<file path="config.mk">
export PLATFORM = ihp-sg13g2
export DESIGN_NAME = sd_decimator_flat
export DESIGN_NICKNAME = d
export VERILOG_FILES = /design/src/rtl/sd_pkg.sv /design/src/rtl/sd_decimator_if.sv /design/src/rtl/sd_cic2_comb.sv /design/src/rtl/sd_decimator.sv /design/src/flat_wrapper.sv
export SDC_FILE = /design/constraint.sdc
export NUM_CORES = 1
export LEC_CHECK = 0
export ABC_AREA = 1
export BUFFER_PORTS_ARGS = -buffer_cell sg13g2_buf_2
export CORE_ASPECT_RATIO = 0.5
export CORE_MARGIN = 30
export CORE_UTILIZATION = 50
export DETAILED_ROUTE_END_ITERATION = 10
export HOLD_SLACK_MARGIN = 0.05
export PLACE_DENSITY_LB_ADDON = 0.25
export SKIP_LAST_GASP = 1
export SYNTH_ARGS = -nofsm -noshare
export SYNTH_HDL_FRONTEND = slang
export SYNTH_SLANG_ARGS = --single-unit
</file>
<file path="constraint.sdc">
create_clock -name clk -period 3.54 [get_ports clk]
set_input_delay 0.708 -clock clk [delete_from_list [all_inputs] [get_ports clk]]
set_output_delay 0.708 -clock clk [all_outputs]
set_load 0.05 [all_outputs]
</file>
<file path="src/rtl/sd_pkg.sv">
// Shared sigma-delta definitions: bit-to-level mapping, internal width, clip bounds.
// Latency: none (constants and pure functions only).
// Backpressure: not applicable.
package sd_pkg;

  // Level carried by each bitstream symbol: 1 -> +1, 0 -> -1.
  localparam int SD_BIT_ONE  = 1;
  localparam int SD_BIT_ZERO = -1;

  // Internal CIC word width for a sinc2 filter with decimation ratio 2^osr_log2.
  function automatic int calc_w(input int osr_log2);
    return 2 * osr_log2 + 2;
  endfunction

  // Largest representable output level: 2^(2L) - 1.
  function automatic longint sat_hi(input int osr_log2);
    return (64'sd1 <<< (2 * osr_log2)) - 64'sd1;
  endfunction

  // Smallest representable output level: -2^(2L).
  function automatic longint sat_lo(input int osr_log2);
    return -(64'sd1 <<< (2 * osr_log2));
  endfunction

endpackage

</file>
<file path="src/rtl/sd_decimator_if.sv">
// Bitstream-in / decimated-word-out bundle of the sigma-delta decimator.
// Latency: none (wires only).
// Backpressure: none; bs_en qualifies input bits, dout_valid qualifies output words.
interface sd_decimator_if #(
  parameter int OUTWIDTH = 16
);
  logic                       bs_en;
  logic                       bs_in;
  logic signed [OUTWIDTH-1:0] dout;
  logic                       dout_valid;
  logic                       sat;

  modport master (output bs_en, bs_in, input dout, dout_valid, sat);
  modport slave  (input bs_en, bs_in, output dout, dout_valid, sat);
endinterface

</file>
<file path="src/rtl/sd_cic2_comb.sv">
// Sinc2 comb differentiator, clip to the (2L+1)-bit range and output truncation.
// Latency: 1 cycle from dec_strobe to dout/dout_valid.
// Backpressure: none; runs on every dec_strobe, dout holds between updates.
module sd_cic2_comb
  import sd_pkg::*;
#(
  parameter int OSR_LOG2 = 8,
  parameter int OUTWIDTH = 16
) (
  input  logic                             clk,
  input  logic                             reset,
  input  logic                             dec_strobe,
  input  logic                             warm_done,
  input  logic [calc_w(OSR_LOG2)-1:0]      int2,
  output logic signed [OUTWIDTH-1:0]       dout,
  output logic                             dout_valid,
  output logic                             sat
);
  localparam int W     = calc_w(OSR_LOG2);
  localparam int L2    = 2 * OSR_LOG2;
  localparam int SHIFT = L2 + 1 - OUTWIDTH;
  localparam logic signed [W-1:0] SAT_HI = W'(sat_hi(OSR_LOG2));
  localparam logic signed [W-1:0] SAT_LO = W'(sat_lo(OSR_LOG2));

  logic [W-1:0]        int2_d;
  logic [W-1:0]        c1_d;
  logic [W-1:0]        c1;
  logic [W-1:0]        c2;
  logic signed [W-1:0] c2_s;
  logic                clip_hi;
  logic                clip_lo;
  logic [L2:0]         fmt;

  // Two differentiators (mod 2^W) followed by clipping into the (2L+1)-bit range.
  always_comb begin
    c1      = int2 - int2_d;
    c2      = c1 - c1_d;
    c2_s    = signed'(c2);
    clip_hi = (c2_s > SAT_HI);
    clip_lo = (c2_s < SAT_LO);
    fmt     = c2[L2:0];
    if (clip_hi) begin
      fmt = SAT_HI[L2:0];
    end else if (clip_lo) begin
      fmt = SAT_LO[L2:0];
    end
  end

  // Advance comb delays and publish the top OUTWIDTH bits on each decimation.
  always_ff @(posedge clk or posedge reset) begin
    if (reset) begin
      int2_d     <= '0;
      c1_d       <= '0;
      dout       <= '0;
      dout_valid <= 1'b0;
      sat        <= 1'b0;
    end else begin
      dout_valid <= 1'b0;
      sat        <= 1'b0;
      if (dec_strobe) begin
        int2_d     <= int2;
        c1_d       <= c1;
        dout       <= OUTWIDTH'(fmt >> SHIFT);
        dout_valid <= warm_done;
        sat        <= warm_done & (clip_hi | clip_lo);
      end
    end
  end

endmodule

</file>
<file path="src/rtl/sd_decimator.sv">
// Recovers a signed word from a 1-bit sigma-delta stream with a sinc2 CIC, ratio 2^OSR_LOG2.
// Latency: dout_valid one cycle after dec_strobe, i.e. two edges counting the R-th bit's edge.
// Backpressure: none; bs_en gaps simply pause integration, outputs never stall.
module sd_decimator
  import sd_pkg::*;
#(
  parameter int OSR_LOG2 = 8,
  parameter int OUTWIDTH = 16,
  parameter int WARMUP   = 2
) (
  input logic          clk,
  input logic          reset,
  sd_decimator_if.slave bus
);
  localparam int W = calc_w(OSR_LOG2);

  logic [W-1:0]               x;
  logic [W-1:0]               int1;
  logic [W-1:0]               int2;
  logic [W-1:0]               int1_next;
  logic [W-1:0]               int2_next;
  logic [OSR_LOG2-1:0]        cnt;
  logic                       dec_strobe;
  logic [1:0]                 warm_cnt;
  logic                       warm_done;
  logic signed [OUTWIDTH-1:0] dout;
  logic                       dout_valid;
  logic                       sat;

  // Map the incoming bit to +/-1 and chain both integrators in one cycle.
  always_comb begin
    x         = bus.bs_in ? W'(SD_BIT_ONE) : W'(SD_BIT_ZERO);
    int1_next = int1 + x;
    int2_next = int2 + int1_next;
  end

  assign warm_done = (warm_cnt == 2'(WARMUP));

  // Integrate accepted bits and flag every R-th one; wraparound is intended.
  always_ff @(posedge clk or posedge reset) begin
    if (reset) begin
      int1       <= '0;
      int2       <= '0;
      cnt        <= '0;
      dec_strobe <= 1'b0;
    end else begin
      dec_strobe <= 1'b0;
      if (bus.bs_en) begin
        int1       <= int1_next;
        int2       <= int2_next;
        cnt        <= cnt + 1'b1;
        dec_strobe <= (cnt == '1);
      end
    end
  end

  // Count decimations until the filter has flushed its start-up transient.
  always_ff @(posedge clk or posedge reset) begin
    if (reset) begin
      warm_cnt <= '0;
    end else if (dec_strobe && !warm_done) begin
      warm_cnt <= warm_cnt + 1'b1;
    end
  end

  sd_cic2_comb #(
    .OSR_LOG2 (OSR_LOG2),
    .OUTWIDTH (OUTWIDTH)
  ) u_comb (
    .clk        (clk),
    .reset      (reset),
    .dec_strobe (dec_strobe),
    .warm_done  (warm_done),
    .int2       (int2),
    .dout       (dout),
    .dout_valid (dout_valid),
    .sat        (sat)
  );

  assign bus.dout       = dout;
  assign bus.dout_valid = dout_valid;
  assign bus.sat        = sat;

endmodule

</file>
<file path="src/flat_wrapper.sv">
// flat-port wrapper written by rule: the top's interface ports become plain ports
module sd_decimator_flat import sd_pkg::*;
#(
  parameter int OSR_LOG2 = 8,
  parameter int OUTWIDTH = 16,
  parameter int WARMUP   = 2
)
  (clk, reset, bus_bs_en, bus_bs_in, bus_dout, bus_dout_valid, bus_sat);
  sd_decimator_if #(.OUTWIDTH(OUTWIDTH)) bus_i ();
  input logic clk;
  input logic reset;
  input wire logic [$bits(bus_i.bs_en)-1:0] bus_bs_en;
  input wire logic [$bits(bus_i.bs_in)-1:0] bus_bs_in;
  output wire logic [$bits(bus_i.dout)-1:0] bus_dout;
  output wire logic [$bits(bus_i.dout_valid)-1:0] bus_dout_valid;
  output wire logic [$bits(bus_i.sat)-1:0] bus_sat;
  assign bus_i.bs_en = bus_bs_en;
  assign bus_i.bs_in = bus_bs_in;
  assign bus_dout = bus_i.dout;
  assign bus_dout_valid = bus_i.dout_valid;
  assign bus_sat = bus_i.sat;
  sd_decimator #(.OSR_LOG2(OSR_LOG2), .OUTWIDTH(OUTWIDTH), .WARMUP(WARMUP)) u_core (.clk(clk), .reset(reset), .bus(bus_i));
endmodule
</file>
==> implementation parameters, run 1 <==
Parameter                              Value

Outcome
  Run status ... finished with violations
  Violated checks ... max-fanout violations

Synthesis
  Synth area leaders ... sg13g2_dfrbpq_1, sg13g2_nand2_1, sg13g2_xnor2_1, sg13g2_nor2_1, sg13g2_a21oi_1
  Netlist Area Pre-Place ... roughly 0.012 sq mm
  Most common cell in the synthesized netlist ... sg13g2_nand2_1
  Synth Instances ... 894
  Top cell type by total area after synthesis ... sg13g2_dfrbpq_1
  Commonest cells in the netlist ... sg13g2_nand2_1, sg13g2_nor2_1, sg13g2_dfrbpq_1
  Primary flip-flop cell chosen by synthesis mapping ... sg13g2_dfrbpq_1
  Yosys warning total ... 1
  Sequential share of the synthesized area ... between 40% and 50%
  Number of distinct library cells after synthesis ... 26
  Post-synth top area share ... roughly two fifths
  Seq cells post-synth ... a little over 100
  Avg Synthesized Cell Area ... roughly 13 sq um
  Number of nets in the synthesized netlist ... 898

Setup path
  Capturing element type of the critical path ... flop
  End of the worst register-to-register path ... u_core.u_comb.dout[2]$_DFFE_PP0P_
  CP max FO ... 8
  Arrival time at the worst endpoint ... between 3000 and 4000 ps
  R2R Setup Slk ... around 470 ps
  Worst r2r src ... u_core.int2[1]$_DFFE_PP0P_
  Crit path max-delay cell type ... sg13g2_dfrbpq_1
  Critical path class ... reg2reg
  Crit path required time ... between 3000 and 4000 ps
  Launch point of the critical path ... u_core.int2[1]$_DFFE_PP0P_
  Startpoint types ... flop
  Max incr delay on CP ... around 270 ps
  Most repeated library cell on the critical path ... sg13g2_nand2_1
  Length in cells of the worst reg-to-reg path ... 32
  Capture point of the worst path ... u_core.u_comb.dout[2]$_DFFE_PP0P_

Run
  Maximum Capacitance Violations ... 0

Timing
  Count of pins over their slew limit ... 0
  Final number of setup-violating endpoints ... 0
  RSZ-0062 raised after global routing ... no
  Min Tclk post-route ... around 3100 ps
  Aggregate negative setup slack ... 0 ps
  Pins over their fanout limit ... 1
  Fin Clk Skew ... 6.94 ps
  Least-Margin Pin Slew ... around 240 ps
  Peak Freq ... around 330 MHz
  Worst rel slew slack ... between 90% and 100%
  Period utilization ... between 80% and 90%
  Final-report hold violation count ... 0

Power
  Fraction of power spent switching nets ... 33.6%
  Switching power of the nets ... ~0.0018 W
  Clock share of power ... about 20%
  Relative contribution of combinational cells to total power ... roughly two fifths
  Largest voltage drop on the vdd net ... approximately 9.1 mV
  Internal ... ~0.0035 W
  Ratio of total power to cell area ... roughly 410 mW/mm^2
  Sequential cell fraction of total power ... 39.4%
  Static Leakage ... 702 nW

Final layout
  Number of fill cells ... roughly 1300
  Layout Utilization ... 56.0%
  Proportion of layout cells with a drive suffix above 1 ... 9.23%
  Nets ... about 950
  Count of inserted antenna diode cells ... 0
  Area growth syn-to-layout ... 8.41%

Global routing
  Maximum number of pins on one net before global-route repair ... 17
  Layer with the highest usage after global routing ... Metal2
  Total GRT Usage ... under 10%
  Metal2 capacity usage during global routing ... between 10% and 20%
  Overflow after GRT ... 0
  Vias in the first global route ... 5457
  Grt Metal4 use ... 0%
  First-pass GRT wire length ... slightly below 30000 microns
  Metal3 Use GR ... roughly a tenth
  Antenna violations before repair ... 0

Floorplanning
  Chip Width ... about 280 microns
  Initial Util ... roughly half
  Tap cell instance count ... 0
  Area of the core ... about 0.023 sq mm
  Die Y ... 169 microns
  DIE AREA ... about 0.047 sq mm
  Boundary Pins ... 22
  Number of placement rows ... 28

Route
  Post-detailed-route DRC marker count ... 0
  Avg Vias per Cell ... between 5 and 6
  DR WL/cell ... about 18 microns
  Final wirelength ... between 15000 and 20000 microns
  Vias post-DR ... ~5300
  Count of routing violations after the opening detailed-route iteration ... 165
  Number of nets with antenna violations after detailed routing ... 0
  Number of search-and-repair iterations in the first detailed-routing pass ... 4

CTS
  Maximum root-to-sink buffer count ... 2
  Number of setup buffers added after CTS ... 0
  Post-CTS Hold Fix Bufs ... 0
  Quantity of gates resized following cts ... 0
  Source-to-sink clock delay at the later pin of the worst-skew pair ... 300 ps
  Number of H-tree levels ... 4
  CTS root buf ... sg13g2_buf_8
  Count of clock tree sinks ... roughly 100
  Number of buffers created by CTS ... 17
  Clock slew at the register clock pins of the worst setup and hold paths ... around 30 ps
  TritonCTS clock tree ... done

Placed design
  DP HPWL ... around 14000 microns
  Number of port buffers ... 21
  GPL Wtd Cong ... between 0.4 and 0.5

Min path
  Worst min-delay path category ... reg2reg
## kinds of logic (layout without fill, tap and decap cells)
kind of cell              count (synthesis)  after routing  synth area share, %
DFF                                     101            101                 41.6
xor gates and xnor gates                 82             82                 10.0
and+or+nand+nor                         474            474                 32.5
buffers and inverters                   122            181                 6.76
muxes                                     3              3                0.458
AOI/OAI and AO/OA                       112            112                 8.65
## stage by stage
step | total power, W | instances | setup slack [ps] | instance area [sq um] | hold slack, ps
final | 0.00524 | 953 | 470 | 12900 | 277
after global routing | 0.00563 | 953 | 9.24 | 12900 | 286
after CTS | 0.00526 | 953 | 458 | 12900 | 278
after detailed placement | 0.00421 | 925 | 295 | 12100 | 270
after global placement | 0.00415 | 925 | 356 | 12100 | 267
after floorplan | 0.00391 | 894 | 799 | 11900 | 256
## worst max-delay path: cells and delay by family, from the launching register on
kind                   cells  cell delay [ps]
AND/OR/NAND/NOR           28             2140
buffers and inverters      2              330
flip-flops                 1              270
AO/OA/AOI/OAI              2              220
## registers in the layout, indices dropped and copies added, names as in the netlist
signal	flops
u_core.cnt	8
u_core.dec_strobe	1
u_core.int1	18
u_core.int2	18
u_core.u_comb.c1_d	18
u_core.u_comb.dout	16
u_core.u_comb.dout_valid	1
u_core.u_comb.int2_d	18
u_core.u_comb.sat	1
u_core.warm_cnt	2
## per-layer routing
metal,wire [microns],vias to the layer above
Metal2,8410,2271
Metal1,-,2965
Metal4,163,0
Metal3,8730,47
Metal5,0,-
## how the worst min path moves through the flow
stage / startpoint / endpoint / slack, ps / cells after the start
2_1_floorplan: u_core.cnt[0]$_DFFE_PP0P_ / u_core.cnt[0]$_DFFE_PP0P_ / 260 / 1
3_3_place_gp: u_core.cnt[6]$_DFFE_PP0P_ / u_core.cnt[6]$_DFFE_PP0P_ / 270 / 1
3_5_place_dp: u_core.cnt[6]$_DFFE_PP0P_ / u_core.cnt[6]$_DFFE_PP0P_ / 270 / 1
4_1_cts: u_core.cnt[6]$_DFFE_PP0P_ / u_core.cnt[6]$_DFFE_PP0P_ / 280 / 1
5_1_grt: u_core.warm_cnt[1]$_DFFE_PP0P_ / u_core.warm_cnt[1]$_DFFE_PP0P_ / 290 / 1
6_report: u_core.warm_cnt[1]$_DFFE_PP0P_ / u_core.warm_cnt[1]$_DFFE_PP0P_ / 280 / 1
## cells in the final DEF, fill, tap and decap left out, types with 22 or more instances in the layout
cell type	instances
sg13g2_nand2_1	207
sg13g2_dfrbpq_1	101
sg13g2_nand2_2	44
sg13g2_xnor2_1	63
sg13g2_nor2b_1	22
sg13g2_buf_1	45
sg13g2_o21ai_1	34
sg13g2_nand2b_1	29
sg13g2_a21oi_1	71
sg13g2_inv_1	96
sg13g2_nand3_1	48
sg13g2_nor2_1	105
## final cells by class
cell class | instances | area, sq um | area share, %
Inverter | 87 | 477 | 3.70
Timing Repair Buffer | 66 | 517 | 4.01
Clock buffer | 17 | 749 | 5.81
Clock inverter | 11 | 59.9 | 0.464
Multi-Input combinational cell | 671 | 6140 | 47.6
Sequential cell | 101 | 4950 | 38.4
## power groups by stage
stage               Clock [W]  Combinational [W]  Sequential (W)
floorplan                   0            0.00191         0.00199
global placement            0            0.00208         0.00207
detailed placement          0            0.00212         0.00208
CTS                   0.00105            0.00214         0.00207
global route          0.00109            0.00244         0.00210
finish                0.00104            0.00213         0.00207
No activity file was read; power rests on OpenSTA's default activity.
==> run 2, diff against run 1 <==
==> constraint.sdc (replaced) <==
create_clock -name clk -period 3.54 [get_ports clk]
set_input_delay 0.177 -clock clk [delete_from_list [all_inputs] [get_ports clk]]
set_output_delay 0.177 -clock clk [all_outputs]
set_load 0.05 [all_outputs]
==> run 2 against run 1 <==
  * The flow still finishes with violations (max-fanout violations)
  * Global-route usage decreased by 0.097 points
  * Non-clock buffer count up 1
  * Register-to-register slack better by 30 ps
  * Clock power hardly changed
  * First-iteration DRC count up 12%
==> implementation parameters, run 2 (synthesized netlist as in run 1, its figures left out) <==
Parameter                              Value

Outcome
  Violated checks ... max-fanout violations
  Run status ... finished with violations

Timing
  Period utilization ... 86.0% (-0.73 points)
  Final number of setup-violating endpoints ... 0 (unchanged)
  Peak Freq ... 328 MHz (+0.85%)
  Min Tclk post-route ... 3040 ps (-25.7 ps)
  Aggregate negative setup slack ... 0 ps (unchanged)
  Count of pins over their slew limit ... 0 (unchanged)
  RSZ-0062 raised after global routing ... no
  Fin Clk Skew ... 8.13 ps (+1.19 ps)
  Pins over their fanout limit ... 1 (unchanged)
  Final-report hold violation count ... 0 (unchanged)
  Least-Margin Pin Slew ... 228 ps (-16.1 ps)
  Worst rel slew slack ... 90.9% (+0.64 points)

Global routing
  Vias in the first global route ... 5479 (+0.40%)
  Antenna violations before repair ... 0 (unchanged)
  First-pass GRT wire length ... 29000 microns (-2.4%)
  Total GRT Usage ... 5.01% (-0.097 points)
  Maximum number of pins on one net before global-route repair ... 17 (unchanged)
  Overflow after GRT ... 0 (unchanged)

CTS
  Number of setup buffers added after CTS ... 0 (unchanged)
  TritonCTS clock tree ... done
  CTS root buf ... sg13g2_buf_8
  Maximum root-to-sink buffer count ... 2 (unchanged)
  Source-to-sink clock delay at the later pin of the worst-skew pair ... 300 ps (about the same)
  Post-CTS Hold Fix Bufs ... 0 (unchanged)
  Clock slew at the register clock pins of the worst setup and hold paths ... 30 ps (about the same)
  Number of buffers created by CTS ... 17 (unchanged)
  Count of clock tree sinks ... 101 (unchanged)
  Number of H-tree levels ... 4 (unchanged)

Route
  Final wirelength ... 17300 microns (about the same)
  Number of nets with antenna violations after detailed routing ... 0 (unchanged)
  Number of search-and-repair iterations in the first detailed-routing pass ... 4 (unchanged)
  Count of routing violations after the opening detailed-route iteration ... 185 (+12%)
  DR WL/cell ... 18.1 microns (-0.16%)
  Avg Vias per Cell ... 5.52 (-0.45%)
  Vias post-DR ... 5265 (-0.34%)
  Post-detailed-route DRC marker count ... 0 (unchanged)

Final layout
  Proportion of layout cells with a drive suffix above 1 ... 9.43% (+0.20 points)
  Area growth syn-to-layout ... 8.50% (about the same)
  Commonest non-fill, non-tap cells in the layout ... sg13g2_nand2_1, sg13g2_nor2_1, sg13g2_dfrbpq_1
  Multi-input logic area ... 0.00614 sq mm (unchanged)
  Count of inserted antenna diode cells ... 0 (unchanged)
  Sequential cell area in the final layout ... 0.00495 sq mm (unchanged)
  Number of fill cells ... 1307 (+2.1%)
  Most common library cell in the layout ignoring fill and taps ... sg13g2_nand2_1
  Total non-filler cell area in the finished layout ... 0.0129 sq mm (about the same)
  Nets ... 949 (+0.11%)
  Layout Utilization ... 56.1% (about the same)

Power
  Final Total Pwr ... 0.00524 W (about the same)
  Relative contribution of combinational cells to total power ... 40.9% (+0.2 points)
  Internal ... 0.00348 W (about the same)
  Sequential cell fraction of total power ... 39.4% (about the same)
  Switching power of the nets ... 0.00176 W (about the same)
  Largest voltage drop on the vdd net ... 13.2 mV (+45%)
  Ratio of total power to cell area ... 406 mW/mm^2 (about the same)
  Clock share of power ... 19.7% (about the same)
  Static Leakage ... 697 nW (-0.64%)
  Fraction of power spent switching nets ... 33.6% (about the same)

Placed design
  Placed cell area ... 0.0121 sq mm (about the same)
  DP HPWL ... 13600 microns (-0.83%)
  GPL Wtd Cong ... 0.462 (-0.19%)
  Number of port buffers ... 21 (unchanged)

Floorplanning
  Boundary Pins ... 22 (unchanged)
  Initial Util ... 51.7% (unchanged)
  Chip Width ... 278 microns (unchanged)
  Tap cell instance count ... 0 (unchanged)
  Die Y ... 169 microns (unchanged)
  DIE AREA ... 0.0470 sq mm (unchanged)
  Number of placement rows ... 28 (unchanged)
  Area of the core ... 0.0230 sq mm (unchanged)

Setup path
  Crit path max-delay cell type ... sg13g2_dfrbpq_1
  Most repeated library cell on the critical path ... sg13g2_nand2_2
  Capturing element type of the critical path ... flop
  Arrival time at the worst endpoint ... 3230 ps (-20 ps)
  CP max FO ... 8 (unchanged)
  Critical path class ... reg2reg
  Max incr delay on CP ... 270 ps (about the same)
  Crit path required time ... 3720 ps (about the same)
  Startpoint types ... flop

Run
  Maximum Capacitance Violations ... 0 (unchanged)

Min path
  Worst min-delay path category ... in2reg
==> run 2: cell count changes in the layout (fill, tap and decap cells not counted) <==
cell / previous run / this run
sg13g2_buf_1: 45 / 44
sg13g2_buf_2: 21 / 23
==> run 2: worst paths after layout <==
| check | startpoint | endpoint | slack [ps] | cells past startpoint |
|---|---|---|---|---|
| max in group asynchronous | reset | u_core.int2[13]$_DFFE_PP0P_ | 2330 | 6 |
| setup reg to reg | u_core.int2[1]$_DFFE_PP0P_ | u_core.u_comb.dout[2]$_DFFE_PP0P_ | 500 | 28 |
| hold / removal | bus_bs_en | u_core.cnt[1]$_DFFE_PP0P_ | 100 | 3 |
| hold reg to reg | u_core.cnt[0]$_DFFE_PP0P_ | u_core.cnt[0]$_DFFE_PP0P_ | 280 | 1 |
| setup / recovery | u_core.int2[1]$_DFFE_PP0P_ | u_core.u_comb.dout[2]$_DFFE_PP0P_ | 500 | 28 |
| min in group asynchronous | reset | u_core.u_comb.dout[12]$_DFFE_PP0P_ | 260 | 2 |
==> run 2: through the flow <==
stage	hold slack, ps	setup WS [ps]	cells
2_1_floorplan	256	997	894
3_3_place_gp	268	497	926
3_5_place_dp	269	395	926
4_1_cts	79.4	388	954
5_1_grt	93.5	67.9	954
6_report	103	495	954
==> run 2: power groups by stage <==
| stage | Combinational, W | Sequential [W] | Clock, W |
|---|---|---|---|
| 6_report | 0.00214 | 0.00207 | 0.00103 |
| 5_1_grt | 0.00245 | 0.00210 | 0.00110 |
| 4_1_cts | 0.00215 | 0.00207 | 0.00105 |
| 3_5_place_dp | 0.00213 | 0.00208 | 0 |
| 3_3_place_gp | 0.00208 | 0.00207 | 0 |
| 2_1_floorplan | 0.00191 | 0.00199 | 0 |
==> run 2: final cells by class <==
cell class | count | area share, %
clock inverter | 11 | 0.464
inverter | 87 | 3.70
multi-input combinational | 671 | 47.6
clock buffer | 17 | 5.81
timing repair buffer | 67 | 4.09
sequential | 101 | 38.3
==> run 2: worst max-delay path: cells and delay by family, from the launching register on <==
| kind | cells | cell delay, ps |
|---|---|---|
| AO/OA/AOI/OAI | 1 | 110 |
| buffers and inverters | 1 | 190 |
| flip-flops | 1 | 270 |
| XOR/XNOR | 1 | 140 |
| AND/OR/NAND/NOR | 25 | 2210 |
==> run 2: metal layers <==
metal,wire length (microns),share of wire [%],global-route usage (%)
Metal4,233,1.3,0
Metal5,17,0.098,0
Metal3,8610,50,9.44
Metal2,8440,49,10.7
==> run 2: timing repair <==
action / in CTS / in global routing
endpoints found under the setup margin: 0 / 8
endpoints found under the hold margin: 0 / 0
resized for setup: 0 / 1
